This design was run with a modified .lib file in place of the original IHP SG13G2 PDK's. Gate delays, capacitances and power were changed (see the excerpt below), so these are not the results of the original IHP SG13G2. The PDK's .lef, .gds and wire RC files are unchanged.

File: config.mk
export PLATFORM = ihp-sg13g2
export DESIGN_NAME = f8_divider
export DESIGN_NICKNAME = d
export VERILOG_FILES = /design/src/rtl/f8_divider.sv
export SDC_FILE = /design/constraint.sdc
export NUM_CORES = 1
export LEC_CHECK = 0
export ABC_AREA = 1
export BUFFER_PORTS_ARGS = -buffer_cell sg13g2_buf_2
export CELL_PAD_IN_SITES_DETAIL_PLACEMENT = 2
export CELL_PAD_IN_SITES_GLOBAL_PLACEMENT = 2
export CORE_MARGIN = 20
export CORE_UTILIZATION = 31
export CTS_CLUSTER_SIZE = 6
export DETAILED_ROUTE_END_ITERATION = 7
export GPL_ROUTABILITY_DRIVEN = 0
export LIB_FILES = /design/modified/sg13g2_stdcell_typ_1p20V_25C.lib
export PLACE_DENSITY = 0.79
export SYNTH_ARGS = -nofsm -noshare
export SYNTH_HDL_FRONTEND = slang
export SYNTH_SLANG_ARGS = --single-unit
File: constraint.sdc
create_clock -name clk -period 2.35 [get_ports clk]
set_clock_uncertainty 0.15 [all_clocks]
set_input_delay 0.1175 -clock clk [delete_from_list [all_inputs] [get_ports clk]]
set_output_delay 0.1175 -clock clk [all_outputs]
set_load 0.03 [all_outputs]
File: src/rtl/f8_divider.sv
// f8_divider: 16-bit sequential restoring divider for the f8 core.
// Signed/unsigned, one quotient bit per cycle, ALU-style z/n/c flags.
module f8_divider (
    input  logic        clk,
    input  logic        reset,
    input  logic        start,
    input  logic        signed_in,
    input  logic [15:0] dividend,
    input  logic [15:0] divisor,
    output logic        busy,
    output logic        done,
    output logic [15:0] quotient,
    output logic [15:0] remainder,
    output logic        z_out,
    output logic        n_out,
    output logic        c_out
);

    typedef enum logic [1:0] {
        IDLE,
        CALC,
        FIX,
        DONE
    } state_t;

    state_t      state;
    state_t      state_next;

    logic [15:0] work;
    logic [15:0] prem;
    logic [15:0] dsr_mag;
    logic [3:0]  count;
    logic        q_sign;
    logic        r_sign;
    logic        ovf;

    logic        accept;
    logic        div_zero;
    logic [16:0] shifted;
    logic        fits;
    logic [15:0] trial;
    logic [15:0] q_fix;
    logic [15:0] r_fix;

    assign accept   = start && (state == IDLE || state == DONE);
    assign div_zero = (divisor == 16'd0);
    assign busy     = (state == CALC) || (state == FIX);
    assign done     = (state == DONE);

    // Restoring step and sign fix-up; a kept difference is always below the
    // divisor, so the low 16 bits of the subtraction are exact.
    always_comb begin
        shifted = {prem, work[15]};
        fits    = (shifted >= {1'b0, dsr_mag});
        trial   = shifted[15:0] - dsr_mag;
        q_fix   = q_sign ? (16'd0 - work) : work;
        r_fix   = r_sign ? (16'd0 - prem) : prem;
    end

    // State register.
    always_ff @(posedge clk or posedge reset) begin
        if (reset) begin
            state <= IDLE;
        end else begin
            state <= state_next;
        end
    end

    // Next-state logic; start is only honoured in IDLE or DONE.
    always_comb begin
        state_next = state;
        unique case (state)
            IDLE: begin
                if (start) begin
                    state_next = div_zero ? DONE : CALC;
                end
            end
            CALC: begin
                if (count == 4'd0) begin
                    state_next = FIX;
                end
            end
            FIX: begin
                state_next = DONE;
            end
            DONE: begin
                if (start) begin
                    state_next = div_zero ? DONE : CALC;
                end else begin
                    state_next = IDLE;
                end
            end
            default: begin
                state_next = IDLE;
            end
        endcase
    end

    // Operand capture, iteration, and result/flag update.
    always_ff @(posedge clk or posedge reset) begin
        if (reset) begin
            work      <= 16'd0;
            prem      <= 16'd0;
            dsr_mag   <= 16'd0;
            count     <= 4'd0;
            q_sign    <= 1'b0;
            r_sign    <= 1'b0;
            ovf       <= 1'b0;
            quotient  <= 16'd0;
            remainder <= 16'd0;
            z_out     <= 1'b1;
            n_out     <= 1'b0;
            c_out     <= 1'b0;
        end else if (accept) begin
            q_sign  <= signed_in & (dividend[15] ^ divisor[15]);
            r_sign  <= signed_in & dividend[15];
            work    <= (signed_in & dividend[15]) ? (16'd0 - dividend) : dividend;
            dsr_mag <= (signed_in & divisor[15]) ? (16'd0 - divisor) : divisor;
            prem    <= 16'd0;
            count   <= 4'd15;
            ovf     <= signed_in && (dividend == 16'h8000) && (divisor == 16'hFFFF);
            if (div_zero) begin
                quotient  <= 16'hFFFF;
                remainder <= dividend;
                z_out     <= 1'b0;
                n_out     <= 1'b1;
                c_out     <= 1'b1;
            end
        end else if (state == CALC) begin
            work  <= {work[14:0], fits};
            prem  <= fits ? trial : shifted[15:0];
            count <= count - 4'd1;
        end else if (state == FIX) begin
            quotient  <= q_fix;
            remainder <= r_fix;
            z_out     <= (q_fix == 16'd0);
            n_out     <= q_fix[15];
            c_out     <= ovf;
        end
    end

endmodule

File: ihp-sg13g2_excerpts/config.mk
# Excerpt of ihp-sg13g2/config.mk
# A value set with ?= is a default, which the design's own settings replace.
export DONT_USE_CELLS += \
sg13g2_lgcp_1 \
sg13g2_sighold \
sg13g2_slgcp_1 \
sg13g2_dfrbp_2
export IO_PLACER_V ?= Metal2
export IO_PLACER_H ?= Metal3
export CORE_MARGIN ?= 17.5
export PLACE_DENSITY ?= 0.65
export MIN_ROUTING_LAYER    ?= Metal2
export MAX_ROUTING_LAYER    ?= Metal5
File: ihp-sg13g2_excerpts/tech.lef
# Excerpt of ihp-sg13g2/lef/sg13g2_tech.lef
LAYER Metal2
  TYPE ROUTING ;
  DIRECTION VERTICAL ;
  PITCH 0.48 ;
  WIDTH 0.20 ;
END Metal2
LAYER Metal3
  TYPE ROUTING ;
  DIRECTION HORIZONTAL ;
  PITCH 0.42 ;
  WIDTH 0.20 ;
END Metal3
LAYER Metal4
  TYPE ROUTING ;
  DIRECTION VERTICAL ;
  PITCH 0.48 ;
  WIDTH 0.20 ;
END Metal4
LAYER Metal5
  TYPE ROUTING ;
  DIRECTION HORIZONTAL ;
  PITCH 0.42 ;
  WIDTH 0.20 ;
END Metal5
# Excerpt of ihp-sg13g2/lef/sg13g2_stdcell.lef
SITE CoreSite
  CLASS CORE ;
  SIZE 0.48 BY 3.78 ;
END CoreSite
File: ihp-sg13g2_excerpts/setRC.tcl
# Excerpt of ihp-sg13g2/setRC.tcl
# kohm/um and pF/um, for estimates until the routed wires are extracted.
set_layer_rc -layer Metal2 -resistance 2.53519E-03 -capacitance 1.69121E-04
set_layer_rc -layer Metal3 -resistance 1.54329E-03 -capacitance 1.82832E-04
set_layer_rc -layer Metal4 -resistance 6.31424E-04 -capacitance 1.66454E-04
set_layer_rc -layer Metal5 -resistance 6.84051E-04 -capacitance 8.57431E-05
set_wire_rc -signal -resistance 2.07259E-03 -capacitance 1.73072E-04
set_wire_rc -clock -resistance 2.48603E-03 -capacitance 1.44812E-04
File: ihp-sg13g2_excerpts/modified/cells.lib
/* modified .lib: these are not the original PDK's values */
/* An excerpt, not the whole library; the values are the modified ones that the flow read. It holds,
   for a selection of cell families, the type with the most total area after synthesis of run 1. It
   also covers part of the worst setup path after synthesis of run 1. Some of that path's arcs have
   their delay table, with only the index points near the path's slews and loads. The other tables
   are samples, cut to their first index points. Other cells, attributes and tables are omitted. */
/* /design/modified/sg13g2_stdcell_typ_1p20V_25C.lib (modified) */
library (sg13g2_stdcell_typ_1p20V_25C) {
  delay_model : table_lookup;
  capacitive_load_unit (1,pf);
  leakage_power_unit : "1pW";
  time_unit : "1ns";
  voltage_unit : "1V";
  nom_voltage : 1.2;
  power_lut_template (POWER_7x7ds1) {
    variable_1 : input_transition_time;
    variable_2 : total_output_net_capacitance;
  }
  lu_table_template (TIMING_DELAY_7x7ds1) {
    variable_1 : input_net_transition;
    variable_2 : total_output_net_capacitance;
  }
  power_lut_template (passive_POWER_7x1ds1) {
    variable_1 : input_transition_time;
  }
  cell (sg13g2_a21oi_1) {
    area : 9.072;
    cell_leakage_power : 99.595;
    pin (Y) {
      direction : "output";
      function : "!((A1*A2)+B1)";
      timing () {
        related_pin : "A2";
        timing_sense : negative_unate;
        timing_type : combinational;
        cell_fall (TIMING_DELAY_7x7ds1) {
          index_1 ("0.0186, 0.0966");
          index_2 ("0.001, 0.0234");
          values ( \
            "0.039791, 0.125801", \
            "0.0659979, 0.159781" \
          );
        }
      }
      internal_power () {
        related_pin : "B1";
        rise_power (POWER_7x7ds1) {
          index_1 ("0.0186, 0.0966");
          index_2 ("0.001, 0.0234, 0.039");
          values ( \
            "0.00169768, 0.0020364, 0.00200516", \
            "0.00165268, 0.00184801, 0.00188437" \
          );
        }
      }
    }
    pin (A1) {
      direction : "input";
      capacitance : 0.00328517;
    }
    pin (A2) {
      direction : "input";
      capacitance : 0.00332394;
    }
    pin (B1) {
      direction : "input";
      capacitance : 0.00313734;
    }
  }
  cell (sg13g2_and2_1) {
    area : 9.072;
    cell_leakage_power : 81.1899;
    pin (X) {
      direction : "output";
      function : "(A*B)";
      timing () {
        related_pin : "A";
        timing_sense : positive_unate;
        timing_type : combinational;
        cell_rise (TIMING_DELAY_7x7ds1) {
          index_1 ("0.0186, 0.0966");
          index_2 ("0.001, 0.0234");
          values ( \
            "0.053038, 0.108066", \
            "0.0787898, 0.134596" \
          );
        }
      }
    }
    pin (A) {
      direction : "input";
      capacitance : 0.00241543;
    }
    pin (B) {
      direction : "input";
      capacitance : 0.00240931;
    }
  }
  cell (sg13g2_buf_1) {
    area : 7.2576;
    cell_leakage_power : 112.523;
    pin (X) {
      direction : "output";
      function : "A";
    }
    pin (A) {
      direction : "input";
      capacitance : 0.00237656;
    }
  }
  cell (sg13g2_buf_8) {
    area : 23.5872;
    pin (X) {
      direction : "output";
      function : "A";
      timing () {
        related_pin : "A";
        timing_sense : positive_unate;
        timing_type : combinational;
        cell_rise (TIMING_DELAY_7x7ds1) {
          index_1 ("0.0186, 0.0966");
          index_2 ("0.001, 0.1872");
          values ( \
            "0.0374332, 0.0862364", \
            "0.0627646, 0.112356" \
          );
        }
      }
    }
    pin (A) {
      direction : "input";
      capacitance : 0.00899407;
    }
  }
  cell (sg13g2_dfrbpq_1) {
    area : 48.9888;
    cell_leakage_power : 393.097;
    pin (Q) {
      direction : "output";
      function : "IQ";
      timing () {
        related_pin : "CLK";
        timing_sense : non_unate;
        timing_type : rising_edge;
        cell_rise (TIMING_DELAY_7x7ds1) {
          index_1 ("0.0186, 0.0966");
          index_2 ("0.001, 0.0234");
          values ( \
            "0.140681, 0.1994", \
            "0.174495, 0.233732" \
          );
        }
      }
    }
    pin (CLK) {
      direction : "input";
      capacitance : 0.00396064;
      internal_power () {
        rise_power (passive_POWER_7x1ds1) {
          index_1 ("0.0186, 0.0966");
          values ( \
            "0.00972118, 0.00938124" \
          );
        }
      }
    }
    pin (D) {
      direction : "input";
      capacitance : 0.00203006;
    }
    pin (RESET_B) {
      direction : "input";
      capacitance : 0.00727392;
    }
    ff (IQ,IQN) {
      clear : "RESET_B'";
      clocked_on : "CLK";
      next_state : "D";
    }
  }
  cell (sg13g2_inv_1) {
    area : 5.4432;
    cell_leakage_power : 49.1425;
    pin (Y) {
      direction : "output";
      function : "!(A)";
    }
    pin (A) {
      direction : "input";
      capacitance : 0.00335492;
    }
  }
  cell (sg13g2_inv_4) {
    area : 10.8864;
    pin (Y) {
      direction : "output";
      function : "!(A)";
      timing () {
        related_pin : "A";
        timing_sense : negative_unate;
        timing_type : combinational;
        cell_fall (TIMING_DELAY_7x7ds1) {
          index_1 ("0.0186, 0.0966");
          index_2 ("0.001, 0.0936, 0.156");
          values ( \
            "0.0151261, 0.0670663, 0.099457", \
            "0.0297417, 0.10944, 0.144676" \
          );
        }
      }
    }
    pin (A) {
      direction : "input";
      capacitance : 0.0131287;
    }
  }
  cell (sg13g2_nand2_1) {
    area : 7.2576;
    cell_leakage_power : 76.3709;
    pin (Y) {
      direction : "output";
      function : "!(A*B)";
      timing () {
        related_pin : "A";
        timing_sense : negative_unate;
        timing_type : combinational;
        cell_rise (TIMING_DELAY_7x7ds1) {
          index_1 ("0.0186, 0.0966");
          index_2 ("0.001, 0.0234, 0.039");
          values ( \
            "0.0272616, 0.104232, 0.156115", \
            "0.0524467, 0.155416, 0.209149" \
          );
        }
      }
    }
    pin (A) {
      direction : "input";
      capacitance : 0.00386715;
    }
    pin (B) {
      direction : "input";
      capacitance : 0.00399068;
    }
  }
  cell (sg13g2_nor2_1) {
    area : 7.2576;
    cell_leakage_power : 74.6312;
    pin (Y) {
      direction : "output";
      function : "!(A+B)";
      internal_power () {
        related_pin : "B";
        rise_power (POWER_7x7ds1) {
          index_1 ("0.0186, 0.0966");
          index_2 ("0.001, 0.0234, 0.039");
          values ( \
            "0.0029629, 0.00351708, 0.00352041", \
            "0.00285225, 0.00318111, 0.00322822" \
          );
        }
      }
    }
    pin (A) {
      direction : "input";
      capacitance : 0.00294946;
    }
    pin (B) {
      direction : "input";
      capacitance : 0.00283149;
    }
  }
  cell (sg13g2_nor2_2) {
    area : 10.8864;
    pin (Y) {
      direction : "output";
      function : "!(A+B)";
      timing () {
        related_pin : "B";
        timing_sense : negative_unate;
        timing_type : combinational;
        cell_rise (TIMING_DELAY_7x7ds1) {
          index_1 ("0.0186, 0.0966, 0.174");
          index_2 ("0.001, 0.0234");
          values ( \
            "0.0360306, 0.115208", \
            "0.0598385, 0.154561", \
            "0.0720894, 0.187471" \
          );
        }
      }
    }
    pin (A) {
      direction : "input";
      capacitance : 0.00562922;
    }
    pin (B) {
      direction : "input";
      capacitance : 0.00543619;
    }
  }
  cell (sg13g2_o21ai_1) {
    area : 9.072;
    cell_leakage_power : 144.37;
    pin (Y) {
      direction : "output";
      function : "!((A1+A2)*B1)";
      timing () {
        related_pin : "A2";
        timing_sense : negative_unate;
        timing_type : combinational;
        cell_rise (TIMING_DELAY_7x7ds1) {
          index_1 ("0.0186, 0.0966, 0.174");
          index_2 ("0.001, 0.0234, 0.039");
          values ( \
            "0.0602383, 0.222855, 0.333448", \
            "0.0905343, 0.259552, 0.370507", \
            "0.111798, 0.295399, 0.406806" \
          );
        }
      }
    }
    pin (A1) {
      direction : "input";
      capacitance : 0.00340527;
    }
    pin (A2) {
      direction : "input";
      capacitance : 0.00337401;
    }
    pin (B1) {
      direction : "input";
      capacitance : 0.00324173;
    }
  }
  cell (sg13g2_or3_1) {
    area : 12.7008;
    cell_leakage_power : 70.7153;
    pin (X) {
      direction : "output";
      function : "(A+B+C)";
      timing () {
        related_pin : "A";
        timing_sense : positive_unate;
        timing_type : combinational;
        cell_rise (TIMING_DELAY_7x7ds1) {
          index_1 ("0.0186, 0.0966");
          index_2 ("0.001, 0.0234, 0.039");
          values ( \
            "0.0639108, 0.130875, 0.174148", \
            "0.104388, 0.171742, 0.214976" \
          );
        }
      }
    }
    pin (A) {
      direction : "input";
      capacitance : 0.00350221;
    }
    pin (B) {
      direction : "input";
      capacitance : 0.0034123;
    }
    pin (C) {
      direction : "input";
      capacitance : 0.00324416;
    }
  }
  cell (sg13g2_xnor2_1) {
    area : 14.5152;
    cell_leakage_power : 198.662;
    pin (Y) {
      direction : "output";
      function : "!(A^B)";
      timing () {
        related_pin : "A";
        timing_sense : non_unate;
        timing_type : combinational;
        cell_rise (TIMING_DELAY_7x7ds1) {
          index_1 ("0.0186, 0.0966");
          index_2 ("0.001, 0.0234");
          values ( \
            "0.0598357, 0.205057", \
            "0.0901316, 0.240441" \
          );
        }
      }
    }
    pin (A) {
      direction : "input";
      capacitance : 0.00680237;
    }
    pin (B) {
      direction : "input";
      capacitance : 0.00615686;
    }
  }
}
(results with the modified .lib)
# After elaboration in Yosys (flattened, before gate mapping)
# Cells that the tools add are included.
[word_totals]
out_inout_bits = 37
elab_cells = 81
regBits = 92
in_bits = 36
[classes]
n_eq_ne = 9
n_mux = 35
n_lt_le_gt_ge = 1
n_reduce_logical = 13
n_bitwise = 4
add_sub_neg = 6
[ops]
columns = ["cell", "n"]
rows = [
  ["two-way mux 16 bit", 17],
  ["subtractor 1 x 16 -> 16 bit (first input constant)", 4],
  ["equality test 16 bit (second input constant)", 2],
  ["logical NOT 16 bit", 2],
  ["greater-or-equal comparator 17 x 16 -> 1 bit", 1],
  ["subtractor 16 bit", 1],
  ["two-way mux 1 bit", 11],
  ["two-way mux 2 bit", 4],
  ["two-way mux 4 bit", 2],
  ["case mux 2 bit (4 select lines)", 1],
  ["!= test 2 bit (second input constant)", 3],
  ["equality test 2 bit (second input constant)", 2],
  ["logical NOT 4 bit", 1],
  ["nonzero test 2 bit", 2],
  ["subtractor 4 x 1 -> 4 bit (second input constant)", 1],
  ["AND 1 bit", 3],
  ["logical AND 1 bit", 3],
  ["AND reduction 3 bit", 1],
  ["equality test 2 x 1 -> 1 bit (second input constant)", 1],
  ["logical NOT 2 bit", 1],
  ["logical OR 1 bit", 2],
  ["!= test 2 x 1 -> 1 bit (second input constant)", 1],
  ["AND reduction 2 bit", 1],
  ["XOR 1 bit", 1],
]

# Depth between registers and ports, before layout
# Gate-level depths: netlist of run 1.
[depth]
ltp_word = 6
mapped_depth = 21
depth_no_buf = 20

# Worst setup path before layout of run 1
# No wires, ideal clock.
[synth_path]
kind = "flip-flop to flip-flop"
from = "register prem[0]"
to = "register prem[0]"
path_stages_with_launch = 19
arrival_time_ns = 1.726
setup_slack_ns = 0.365
n_path_buf = 2
period_less_slack_ns = 1.985
setup_ns = 0.109
required_time_ns = 2.091
cell_sequence = "dfrbpq_1 buf_8 inv_4 nor2_2 a21oi_2 o21ai_1 a21oi_2 a21oi_2 a21oi_2 nor2_2 a21oi_2 o21ai_1 a21oi_2 o21ai_1 a21oi_2 buf_4 o21ai_1 a21oi_1 nor2_2"
[synth_between]
elab_chain_cells = 4
[synth_rtl]
columns = ["element", "line", "rtl"]
rows = [
  ["start: declaration", "30", "logic [15:0] prem;"],
  ["start signal: assignment", "131", "prem <= fits ? trial : shifted[15:0];"],
  ["greater-or-equal comparator 17 x 16 -> 1 bit", "54", "fits = (shifted >= {1'b0, dsr_mag});"],
  ["two-way mux 16 bit", "131", ""],
  ["two-way mux 16 bit", "129", "end else if (state == CALC) begin"],
  ["two-way mux 16 bit", "114", "end else if (accept) begin"],
]
# No other way between the ends. The select of a mux whose other input is x is not followed.
# A chain may end at the register's enable or synchronous reset.

# Worst setup path in the final report of run 1
[layout_path]
from = "input divisor[1]"
to = "register dsr_mag[11]"
[layout_between]
elab_chain_cells = 2
[layout_rtl]
columns = ["element", "line", "rtl"]
rows = [
  ["start: declaration", "9", "input logic [15:0] divisor,"],
  ["subtractor 1 x 16 -> 16 bit", "118", "dsr_mag <= (signed_in & divisor[15]) ? (16'd0 - divisor) : divisor;"],
  ["two-way mux 16 bit", "118", ""],
  ["end signal: assignment", "118", ""],
  ["end: declaration", "31", "logic [15:0] dsr_mag;"],
]
# No other way between the ends.

# Cells and area after synthesis of run 1, for the excerpt's cell types
[synth_cells_by_type]
columns = ["cell", "n", "total_area_um2"]
rows = [
  ["dfrbpq_1", 91, 4458.0],
  ["a21oi_1", 106, 961.6],
  ["nor2_1", 102, 740.3],
  ["inv_1", 132, 718.5],
  ["o21ai_1", 71, 644.1],
  ["nand2_1", 76, 551.6],
  ["xnor2_1", 37, 537.1],
  ["buf_1", 27, 196.0],
  ["and2_1", 19, 172.4],
  ["nor2_2", 8, 87.1],
  ["buf_8", 3, 70.8],
  ["or3_1", 1, 12.7],
  ["inv_4", 1, 10.9],
  ["other types (19)", 135, 1564.4],
  ["all cells", 809, 10725.3],
]

# Cell delays on the worst setup path before layout of run 1
# No wires, ideal clock.
[synth_path_start]
kind = "flip-flop to flip-flop"
launch_clk_at_ns = 0.0000
[synth_path_arcs]
columns = ["cell", "arc", "edge_in_out", "in_slew_ns", "load_cap_pF", "cell_delay_ns"]
rows = [
  ["dfrbpq_1", "CLK -> Q", "rise -> rise", 0.0000, 0.0091, 0.1539],
  ["buf_8", "A -> X", "rise -> rise", 0.0436, 0.0359, 0.0547],
  ["inv_4", "A -> Y", "rise -> fall", 0.0216, 0.0127, 0.0224],
  ["nor2_2", "B -> Y", "fall -> rise", 0.0154, 0.0094, 0.0643],
  ["a21oi_2", "B1 -> Y", "rise -> fall", 0.0683, 0.0093, 0.0412],
  ["o21ai_1", "A2 -> Y", "fall -> rise", 0.0475, 0.0125, 0.1558],
  ["a21oi_2", "A1 -> Y", "rise -> fall", 0.1641, 0.0125, 0.1010],
  ["a21oi_2", "A1 -> Y", "fall -> rise", 0.0717, 0.0159, 0.0958],
  ["a21oi_2", "A1 -> Y", "rise -> fall", 0.0871, 0.0053, 0.0643],
  ["nor2_2", "B -> Y", "fall -> rise", 0.0458, 0.0126, 0.0881],
  ["a21oi_2", "A1 -> Y", "rise -> fall", 0.0849, 0.0093, 0.0724],
  ["o21ai_1", "A2 -> Y", "fall -> rise", 0.0520, 0.0125, 0.1578],
  ["a21oi_2", "A1 -> Y", "rise -> fall", 0.1644, 0.0093, 0.0929],
  ["o21ai_1", "A2 -> Y", "fall -> rise", 0.0641, 0.0130, 0.1673],
  ["a21oi_2", "A1 -> Y", "rise -> fall", 0.1709, 0.0130, 0.1040],
  ["buf_4", "A -> X", "fall -> fall", 0.0739, 0.0454, 0.0805],
  ["o21ai_1", "A2 -> Y", "fall -> rise", 0.0335, 0.0034, 0.0834],
  ["a21oi_1", "A2 -> Y", "rise -> fall", 0.0743, 0.0053, 0.0761],
  ["nor2_2", "B -> Y", "fall -> rise", 0.0512, 0.0020, 0.0499],
]
[synth_path_end]
arrival_time_ns = 1.7258
required_time_ns = 2.0905
setup_slack_ns = 0.3648

(results with the modified .lib)
==> summary.log, run 1 <==
qor: status.status finished with violations
qor: status.violations fanout limit
qor: sta.report.final.setup_viol 0
qor: logic_synthesis.ys_seq_area_share 41.6%
qor: die.floorplan.rows 48
qor: placed_design.portBuffers 72
qor: sta.maxSlewViolCount 0
qor: critical_path.cp_num_cells 29
qor: logic_synthesis.synth_seq_cells 91
qor: detailed_routing.finalWirelength 26.6 mm
qor: logic_synthesis.postSynthAreaPerCell 13.3 µm²
qor: sta.period_minus_slack 2280 ps
qor: placed_design.post-place-ws 89.9 ps
qor: logic_synthesis.post_synth_instance_area 10700 µm²
qor: sta.hold_viol 0
qor: clock_tree.path_clk_slew 20 ps
qor: critical_path.cp_max_fo 4
qor: critical_path.path_class in2reg
qor: min_path.hold_depth 3
qor: detailed_routing.remaining_number_of_nets_flagged_by_the_antenna_check_after_routing 0
qor: die.die_x 226 µm
qor: detailed_routing.detail_route.first_pass.iterations 4
qor: sta.max_freq 439 MHz
qor: detailed_routing.vias_per_cell 5.83
qor: power.power_density 665 nW/µm²
qor: detailed_routing.route.detailed.wl_per_inst 26.9 µm
qor: clock_tree.tritoncts done
qor: sta.fanout_violations 1
qor: layout.synthToLayoutAreaGrowth 22.2%
qor: die.coreArea 33700 µm²
qor: global_route.grt_max_degree 17
qor: critical_path.cpPeakStageDelay 230 ps
qor: logic_synthesis.synthTopCellsByCount sg13g2_inv_1, sg13g2_a21oi_1, sg13g2_nor2_1
qor: critical_path.crit_path_start_kind primary input
qor: critical_path.cp_top_family buffers and inverters
qor: clock_tree.clock_sinks 91
qor: die.total_die_area 51100 µm²
qor: global_route.grt_overflow 0
qor: power.cellLeakagePower 984 nW
qor: critical_path.timing.critical_path.required 2280 ps
qor: logic_synthesis.yosys_warnings 1
qor: critical_path.cp.buffers_inverters 19
qor: clock_tree.cts_htree_levels 4
qor: die.floorplan.io_pins 73
qor: die.n_tap_cell 0
qor: critical_path.arrival_time_at_the_worst_endpoint 2210 ps
qor: clock_tree.ctsRootBufferMaster sg13g2_buf_8
qor: die.die_height 226 µm
qor: logic_synthesis.synth_cells 809
qor: detailed_routing.routed-via-count 5767
qor: run.cap_violations 0
qor: logic_synthesis.synth.lib_cells_used.distinct 32
qor: logic_synthesis.synth.area.top_cells sg13g2_dfrbpq_1, sg13g2_a21oi_1, sg13g2_nor2_1
qor: layout.fill_cells 2353
qor: power.total_power 8.72 mW
qor: critical_path.worst_path_max_delay_cell sg13g2_nor4_2
qor: sta.final_worst_path_setup_slack 74.3 ps
qor: sta.max_slew.worst_pin.slew 362 ps
qor: clock_tree.clock_tree.buffer_depth 2
qor: logic_synthesis.synth.most_common_cell sg13g2_inv_1
qor: clock_tree.cts_inserted_buffers 17
qor: critical_path.worst_setup_path_end_kind flop
qor: detailed_routing.drt_drc_violations_left 0
qor: global_route.wire_length_of_the_first_global_routing_pass 41.1 mm
qor: sta.rsz0062_at_grt true
qor: layout.fraction_of_final_layout_cells_with_drive_strength_greater_than_1 16.7%
qor: power.vdd_drop_max 0.00941 V
qor: layout.insertedDiodeCount 0
qor: die.initial_core_util 31.8%
qor: min_path.hp-class in2reg
qor: sta.slew_headroom 85.5%
qor: detailed_routing.initialDrtViolationCount 246
qor: logic_synthesis.syn_nets 845
qor: global_route.grt_antenna_before_repair 0
qor: critical_path.critical-path-top-cell-by-count sg13g2_buf_1
qor: global_route.via_count_of_the_first_global_routing_pass 6137
qor: sta.fin_crit_sh 96.8%
qor: global_route.globalRouteTotalUtil 6.87%
qor: layout.nNetsFinal 1022
qor: logic_synthesis.synth-main-ff-cell sg13g2_dfrbpq_1
qor: logic_synthesis.post-synth-top-area-cell sg13g2_dfrbpq_1
qor: logic_synthesis.netlist.area_leader.share 41.6%
qor: placed_design.detailed_place_hpwl 20.6 mm
qor: clock_tree.worstSkewPairLatency 200 ps
qor: critical_path.rr_worst_depth 17
[final cells by class]
class / instances / area (µm²) / area share, %
Multi-Input combinational cell: 544 / 5200 / 39.7
Sequential cell: 91 / 4460 / 34.0
Timing Repair Buffer: 197 / 1880 / 14.3
Clock buffer: 22 / 822 / 6.27
Inverter: 135 / 748 / 5.70
[sequential cells by signal, indices dropped and copies added (netlist names)]
signal	flops
r_sign	1
state	2
z_out	1
q_sign	1
remainder	16
work	16
c_out	1
prem	16
quotient	16
count	4
ovf	1
dsr_mag	16
[timing repair]
item	CTS	global route
hold buffers	15	0
endpoints found under the hold margin	18	0
setup buffers	0	30
resized for setup	0	33
endpoints found under the setup margin	0	45
[worst register-to-register path, stage delays in order (launching register included)]
cell             delay, ps
sg13g2_dfrbpq_1        220
sg13g2_nor4_2          180
sg13g2_buf_2            80
sg13g2_and2_1           90
sg13g2_and2_1          100
sg13g2_nand2_1         100
sg13g2_nor3_2          150
sg13g2_a21oi_2         110
sg13g2_a21oi_2          80
sg13g2_o21ai_1         100
sg13g2_a21oi_1         130
sg13g2_nand2_2         110
sg13g2_inv_1            60
sg13g2_a21oi_1          80
sg13g2_xnor2_1         130
sg13g2_nand2_1         100
sg13g2_a22oi_1          80
sg13g2_inv_1            40
[through the flow]
stage	cell area [µm²]	utilization, %	std cells	hold WS [ps]	TNS, ps
6_report	13100	38.9	989	7.90	0
5_1_grt	13100	38.9	989	17.5	-712
4_1_cts	12700	37.8	961	2.91	0
3_5_place_dp	11700	34.6	924	107	0
3_3_place_gp	11700	34.6	924	111	0
2_1_floorplan	10700	-	809	61.7	0
[routing by layer]
layer	share of wire [%]	GRT usage, %	vias to the layer above	routed length [µm]
Metal4	1.1	0	2	283
Metal3	44	11.1	60	11600
Metal5	0.0038	0	-	1
Metal2	55	17.0	2649	14700
Metal1	-	-	3056	-
[power breakdown]
| part | switching [mW] | total [mW] | internal (mW) |
|---|---|---|---|
| logic | 2.61 | 4.00 | 1.40 |
| registers | 0.403 | 3.15 | 2.75 |
| clock network | 0.585 | 1.57 | 0.979 |
| total | 3.59 | 8.72 | 5.13 |
[path summary, 6_finish.rpt]
| check | startpoint | endpoint | slack (ps) |
|---|---|---|---|
| worst min-delay path | signed_in | dsr_mag[15] | 8 |
| worst max-delay path | divisor[1] | dsr_mag[11] | 70 |
| min in group asynchronous | reset | quotient[15] | 260 |
| max in group asynchronous | reset | prem[10] | 1230 |
| worst min register to register | c_out | c_out | 110 |
| worst max register to register | prem[1] | remainder[15] | 170 |
[placed cells by master, fill, tap and decap left out, types with 7 or more instances in the layout]
cell type,netlist,layout
sg13g2_a22oi_1,39,39
sg13g2_and2_1,19,18
sg13g2_buf_1,27,93
sg13g2_xnor2_1,37,37
sg13g2_nor3_2,7,7
sg13g2_nand3b_1,9,9
sg13g2_dfrbpq_1,91,90
sg13g2_nand3_1,7,7
sg13g2_nor2_1,102,101
sg13g2_o21ai_1,71,71
sg13g2_buf_4,3,10
sg13g2_nand2_1,76,70
sg13g2_nor2_2,8,9
sg13g2_dlygate4sd3_1,0,13
sg13g2_buf_16,0,18
sg13g2_inv_1,132,130
sg13g2_nand2_2,8,14
sg13g2_a21oi_2,9,11
sg13g2_nor2b_1,9,8
sg13g2_a21oi_1,106,104
sg13g2_nor3_1,10,10
sg13g2_buf_2,6,78
[logic make-up (layout without fill, tap and decap cells)]
logic type	Yosys count	in the layout	share of synthesized area, %
xor gates and xnor gates	41	41	5.55
and+or+nand+nor	271	271	21.5
DFF	91	91	41.6
AOI/OAI and AO/OA	232	232	21.0
buffers and inverters	174	354	10.3
No activity file was read; power rests on OpenSTA's default activity.
==> run 2: changes to the inputs <==
- clock period: 2.35 -> 1.8 ns (I/O delays scaled with it)
(results with the modified .lib)
==> summary.log, run 2 (synthesized netlist as in run 1, its figures left out) <==
qor: status.status finished with violations
qor: status.violations fanout limit, setup timing
qor: layout.fin_cells 1231
qor: sta.rsz0062_at_grt true
qor: critical_path.arrival_time_at_the_worst_endpoint 2060 ps
qor: detailed_routing.routed-via-count 7452
qor: clock_tree.ctsRootBufferMaster sg13g2_buf_8
qor: detailed_routing.drt_drc_violations_left 0
qor: run.cap_violations 0
qor: clock_tree.path_clk_slew 20 ps
qor: layout.nNetsFinal 1264
qor: sta.final_worst_path_setup_slack -326 ps
qor: power.cellLeakagePower 905 nW
qor: critical_path.cp_max_fo 2
qor: critical_path.crit_path_start_kind flop
qor: placed_design.dp_cells 1035
qor: sta.maxSlewViolCount 0
qor: die.floorplan.io_pins 73
qor: clock_tree.clock_sinks 91
qor: critical_path.worst_setup_path_end_kind flop
qor: critical_path.path_class reg2reg
qor: clock_tree.clock_tree.buffer_depth 2
qor: detailed_routing.metal2_length 24.1 mm
qor: sta.period_minus_slack 2130 ps
qor: placed_design.detailed_place_hpwl 23.1 mm
qor: detailed_routing.top_signal_layer_used Metal5
qor: clock_tree.cts_inserted_buffers 17
qor: placed_design.portBuffers 72
qor: detailed_routing.remaining_number_of_nets_flagged_by_the_antenna_check_after_routing 0
qor: detailed_routing.route.detailed.wl_per_inst 33.7 µm
qor: die.coreArea 33700 µm²
qor: layout.fraction_of_final_layout_cells_with_drive_strength_greater_than_1 23.5%
qor: layout.synthToLayoutAreaGrowth 49.2%
qor: critical_path.rr_worst_depth 18
qor: power.vdd_drop_max 0.0229 V
qor: clock_tree.cts_htree_levels 4
qor: detailed_routing.vias_per_cell 6.05
qor: global_route.globalRouteTotalUtil 9.99%
qor: sta.max_freq 470 MHz
qor: global_route.grt_overflow 0
qor: sta.fin_crit_sh 118%
qor: global_route.wire_length_of_the_first_global_routing_pass 57.6 mm
qor: detailed_routing.route.metal4.wl 2.22 mm
qor: min_path.hp-class in2reg
qor: clock_tree.worstSkewPairLatency 200 ps
qor: die.die_x 226 µm
qor: global_route.grt_max_degree 17
qor: die.initial_core_util 31.8%
qor: critical_path.timing.critical_path.required 1740 ps
qor: sta.final.hold.worst_slack 21.1 ps
qor: die.n_tap_cell 0
qor: layout.insertedDiodeCount 0
qor: die.die_height 226 µm
qor: die.floorplan.rows 48
qor: global_route.grt_antenna_before_repair 0
qor: sta.max_slew.worst_pin.slew 449 ps
qor: layout.final_common_cell sg13g2_buf_1
qor: global_route.via_count_of_the_first_global_routing_pass 7537
qor: detailed_routing.initialDrtViolationCount 495
qor: sta.fanout_violations 1
qor: clock_tree.tritoncts done
qor: die.total_die_area 51100 µm²
qor: sta.hold_viol 0
qor: detailed_routing.detail_route.first_pass.iterations 4
qor: detailed_routing.detailroute.wirelength.metal3 15.1 mm
qor: power.power_density 864 nW/µm²
qor: sta.report.final.setup_viol 58
qor: min_path.hold_depth 3
qor: sta.slew_headroom 82.1%
qor: detailed_routing.finalWirelength 41.4 mm
qor: layout.most-common-layout-cells sg13g2_buf_1, sg13g2_inv_1, sg13g2_buf_2
run 2: cell types whose count changed in the layout (fill, tap and decap cells not counted), sizes merged:
| cell | before | now |
|---|---|---|
| dlygate4sd3 | 13 | 22 |
| buf | 204 | 439 |
| dlygate4sd2 | 2 | 0 |
run 2: metal layers:
metal | track usage (%) | up-vias
Metal2 | 28.4 | 3636
Metal5 | 0 | -
Metal3 | 13.0 | 264
Metal1 | - | 3550
Metal4 | 0.455 | 2
run 2: report_power, final:
| group | internal (mW) | switching (mW) | total, mW |
|---|---|---|---|
| Sequential | 3.60 | 0.536 | 4.13 |
| Combinational | 2.89 | 4.72 | 7.60 |
| Clock | 1.28 | 0.817 | 2.10 |
| Total | 7.76 | 6.07 | 13.8 |
run 2: final timing paths:
path | start | end | slack, ps
min in group asynchronous | reset | remainder[0] | 220
worst max-delay path | prem[0] | remainder[15] | -330
max in group asynchronous | reset | prem[14] | 790
worst min-delay path | dividend[2] | remainder[2] | 20
worst max register to register | prem[0] | remainder[15] | -330
worst min register to register | quotient[0] | quotient[0] | 120
run 2: stage by stage:
stage / total power [mW] / utilization (%) / setup slack, ps / instance area (µm²) / TNS, ps
finish: 13.8 / 47.5 / -326 / 16000 / -13750
global route: 14.7 / 47.5 / -446 / 16000 / -22090
CTS: 12.6 / 45.3 / -236 / 15300 / -4340
detailed placement: 9.72 / 37.3 / -321 / 12600 / -13300
global placement: 9.44 / 37.3 / -254 / 12600 / -9400
floorplan: 7.64 / - / -185 / 10700 / -2830
run 2: timing repair:
item | CTS | global route
pin swaps | 51 | 64
resized for setup | 62 | 116
hold endpoints to repair | 25 | 1
endpoints found under the setup margin | 50 | 61
setup buffers | 158 | 77
hold buffers | 22 | 1
run 2: worst max-delay path, cell delays in order (launching register included):
cell	delay, ps
sg13g2_dfrbpq_2	170
sg13g2_buf_1	60
sg13g2_nor4_2	160
sg13g2_buf_2	80
sg13g2_and2_2	80
sg13g2_and2_2	90
sg13g2_nand2_2	70
sg13g2_nor3_2	130
sg13g2_a21oi_2	90
sg13g2_a21oi_2	70
sg13g2_o21ai_1	110
sg13g2_a21oi_2	120
sg13g2_nand2_2	100
sg13g2_inv_2	70
sg13g2_a21oi_2	80
sg13g2_xnor2_1	120
sg13g2_nand2_1	90
sg13g2_a22oi_1	100
sg13g2_inv_1	70
run 2: cell type report:
type / count / area (µm²)
multi-input combinational: 544 / 5470
clock buffer: 22 / 822
timing repair buffer: 439 / 4470
fill: 2252 / 17700
inverter: 135 / 775
sequential: 91 / 4470
==> run 3: changes to the inputs <==
- PLACE_DENSITY: 0.79 -> 0.76
- clock period: 1.8 -> 2 ns (I/O delays scaled with it)
(results with the modified .lib)
==> summary.log, run 3 (synthesized netlist as in run 1, its figures left out) <==
qor: critical_path.cp_num_cells 24
qor: sta.hold_viol 0
qor: critical_path.path_class reg2reg
qor: layout.most-common-layout-cells sg13g2_buf_1, sg13g2_inv_1, sg13g2_nor2_1
qor: detailed_routing.routed-via-count 6308
qor: critical_path.r2r_setup_slack -150 ps
qor: min_path.hold_depth 4
qor: critical_path.rr_worst_depth 24
qor: sta.period_minus_slack 2150 ps
qor: sta.fanout_violations 1
qor: run.cap_violations 0
qor: die.die_height 226 µm
qor: sta.slew_headroom 84.7%
qor: detailed_routing.drt_drc_violations_left 0
qor: die.floorplan.io_pins 73
qor: clock_tree.tritoncts done
qor: critical_path.cp_top_family compound AO/OA/AOI/OAI gates
qor: sta.max_freq 466 MHz
qor: critical_path.worst_path_max_delay_cell sg13g2_dfrbpq_2
qor: critical_path.critical-path-top-cell-by-count sg13g2_a21oi_2
qor: global_route.wire_length_of_the_first_global_routing_pass 45.2 mm
qor: critical_path.critical_path.cell_chain inv_4 -> nand2_2 -> a21oi_2 -> o21ai_1 -> buf_2 -> a21oi_2 -> a21oi_2 -> buf_2 -> a21oi_2 -> nor2_2 -> a21oi_2 -> o21ai_1 -> buf_2 -> a21oi_2 -> o21ai_1 -> buf_2 -> a21oi_2 -> buf_8 -> buf_8 -> buf_16 -> buf_1 -> a21oi_2 -> a22oi_1 -> inv_1
qor: critical_path.crit_path_start_kind flop
qor: sta.post_route_setup_tns -1830 ps
qor: power.vdd_drop_max 0.0211 V
qor: clock_tree.clock_tree.buffer_depth 2
qor: min_path.hp-class in2reg
qor: die.n_tap_cell 0
qor: global_route.globalRouteTotalUtil 7.67%
qor: die.coreArea 33700 µm²
qor: placed_design.portBuffers 72
qor: global_route.grt_antenna_before_repair 0
qor: critical_path.arrival_time_at_the_worst_endpoint 2080 ps
qor: sta.report.final.setup_viol 19
qor: layout.final_common_cell sg13g2_buf_1
qor: critical_path.worst_setup_path_end_kind flop
qor: clock_tree.path_clk_slew 20 ps
qor: placed_design.detailed_place_hpwl 21.4 mm
qor: critical_path.timing.critical_path.required 1940 ps
qor: detailed_routing.vias_per_cell 5.76
qor: sta.max_slew.worst_pin.slew 383 ps
qor: die.total_die_area 51100 µm²
qor: sta.maxSlewViolCount 0
qor: clock_tree.clock_sinks 91
qor: global_route.grt_max_degree 17
qor: clock_tree.ctsRootBufferMaster sg13g2_buf_8
qor: layout.fraction_of_final_layout_cells_with_drive_strength_greater_than_1 22.2%
qor: power.total_power 11.7 mW
qor: critical_path.worstReg2RegStart prem[0]
qor: sta.fin_crit_sh 107%
qor: min_path.hold_path_end work[5]
qor: global_route.via_count_of_the_first_global_routing_pass 6520
qor: critical_path.cpPeakStageDelay 180 ps
qor: sta.rsz0062_at_grt true
qor: status.violations fanout limit, setup timing
qor: detailed_routing.route.detailed.wl_per_inst 28.6 µm
qor: detailed_routing.finalWirelength 31.4 mm
qor: detailed_routing.initialDrtViolationCount 266
qor: detailed_routing.detail_route.first_pass.iterations 4
qor: clock_tree.cts_htree_levels 4
qor: global_route.grt_overflow 0
qor: critical_path.cp.buffers_inverters 10
qor: die.initial_core_util 31.8%
qor: power.cellLeakagePower 948 nW
qor: status.status finished with violations
qor: critical_path.worstReg2RegEnd prem[4]
qor: sta.final_worst_path_setup_slack -146 ps
qor: clock_tree.cts_inserted_buffers 17
qor: layout.synthToLayoutAreaGrowth 36.4%
qor: min_path.hp-start dividend[5]
qor: die.die_x 226 µm
qor: layout.insertedDiodeCount 0
qor: layout.final_core_util 43.4%
qor: layout.nNetsFinal 1129
qor: critical_path.cp_max_fo 6
qor: power.power_density 800 nW/µm²
qor: detailed_routing.remaining_number_of_nets_flagged_by_the_antenna_check_after_routing 0
qor: die.floorplan.rows 48
qor: clock_tree.worstSkewPairLatency 200 ps
## run 3: changes by cell type in the layout (fill, tap and decap cells not counted), moves of 4 or more
cell           before  now
sg13g2_and2_1      14   10
sg13g2_and2_2       5    9
sg13g2_buf_1      275  175
sg13g2_buf_2      101   84
sg13g2_buf_4       11    7
sg13g2_buf_8       23   10
sg13g2_nor2_1      92   98
sg13g2_nor2_2      18   12
## run 3: layout make-up
class / instances / area, µm²
clock buffer: 22 / 822
fill: 2265 / 19100
inverter: 135 / 758
multi-input combinational: 544 / 5440
sequential: 91 / 4460
timing repair buffer: 304 / 3150
## run 3: worst reg2reg max path: cells and delay by family (launching register included)
kind | cells | stage delay [ps]
compound gates | 12 | 940
buf+inv | 10 | 600
flops | 1 | 180
simple gates | 2 | 170
## run 3: stage by stage
stage          setup slack, ps  cell area [µm²]  cells  hold slack (ps)
2_1_floorplan             14.8            10700    809             44.2
3_3_place_gp              15.6            12100    976              111
3_5_place_dp             -93.1            12100    976              113
4_1_cts                  -11.2            13600   1063            0.890
5_1_grt                   -253            14600   1096             5.85
6_report                  -146            14600   1096             10.4
## run 3: repair_timing
action,4_1_cts,5_1_grt
setup buffers,44,37
gates resized for setup,15,111
hold buffers,21,2
endpoints found under the setup margin,14,47
hold endpoints to repair,24,2
pin swaps,15,62
## run 3: worst max-delay path by stage
stage	to	startpoint
CTS	prem[15]	prem[0]
global placement	remainder[9]	divisor[1]
finish	prem[4]	prem[0]
global route	prem[4]	work[15]
floorplan	prem[0]	prem[0]
detailed placement	remainder[6]	divisor[1]
## run 3: report_power, final
group	total, mW	switching, mW	internal (mW)
clock	1.86	0.705	1.15
combinational	6.14	3.76	2.38
sequential	3.71	0.474	3.24
## run 3: per-layer routing
metal   routed length [µm]  GRT usage (%)  vias to the layer above
Metal2               18300           20.0                     2950
Metal4                 334         0.0945                        6
Metal5                  13              0                        -
Metal3               12700           11.5                       75
Metal1                   -              -                     3277
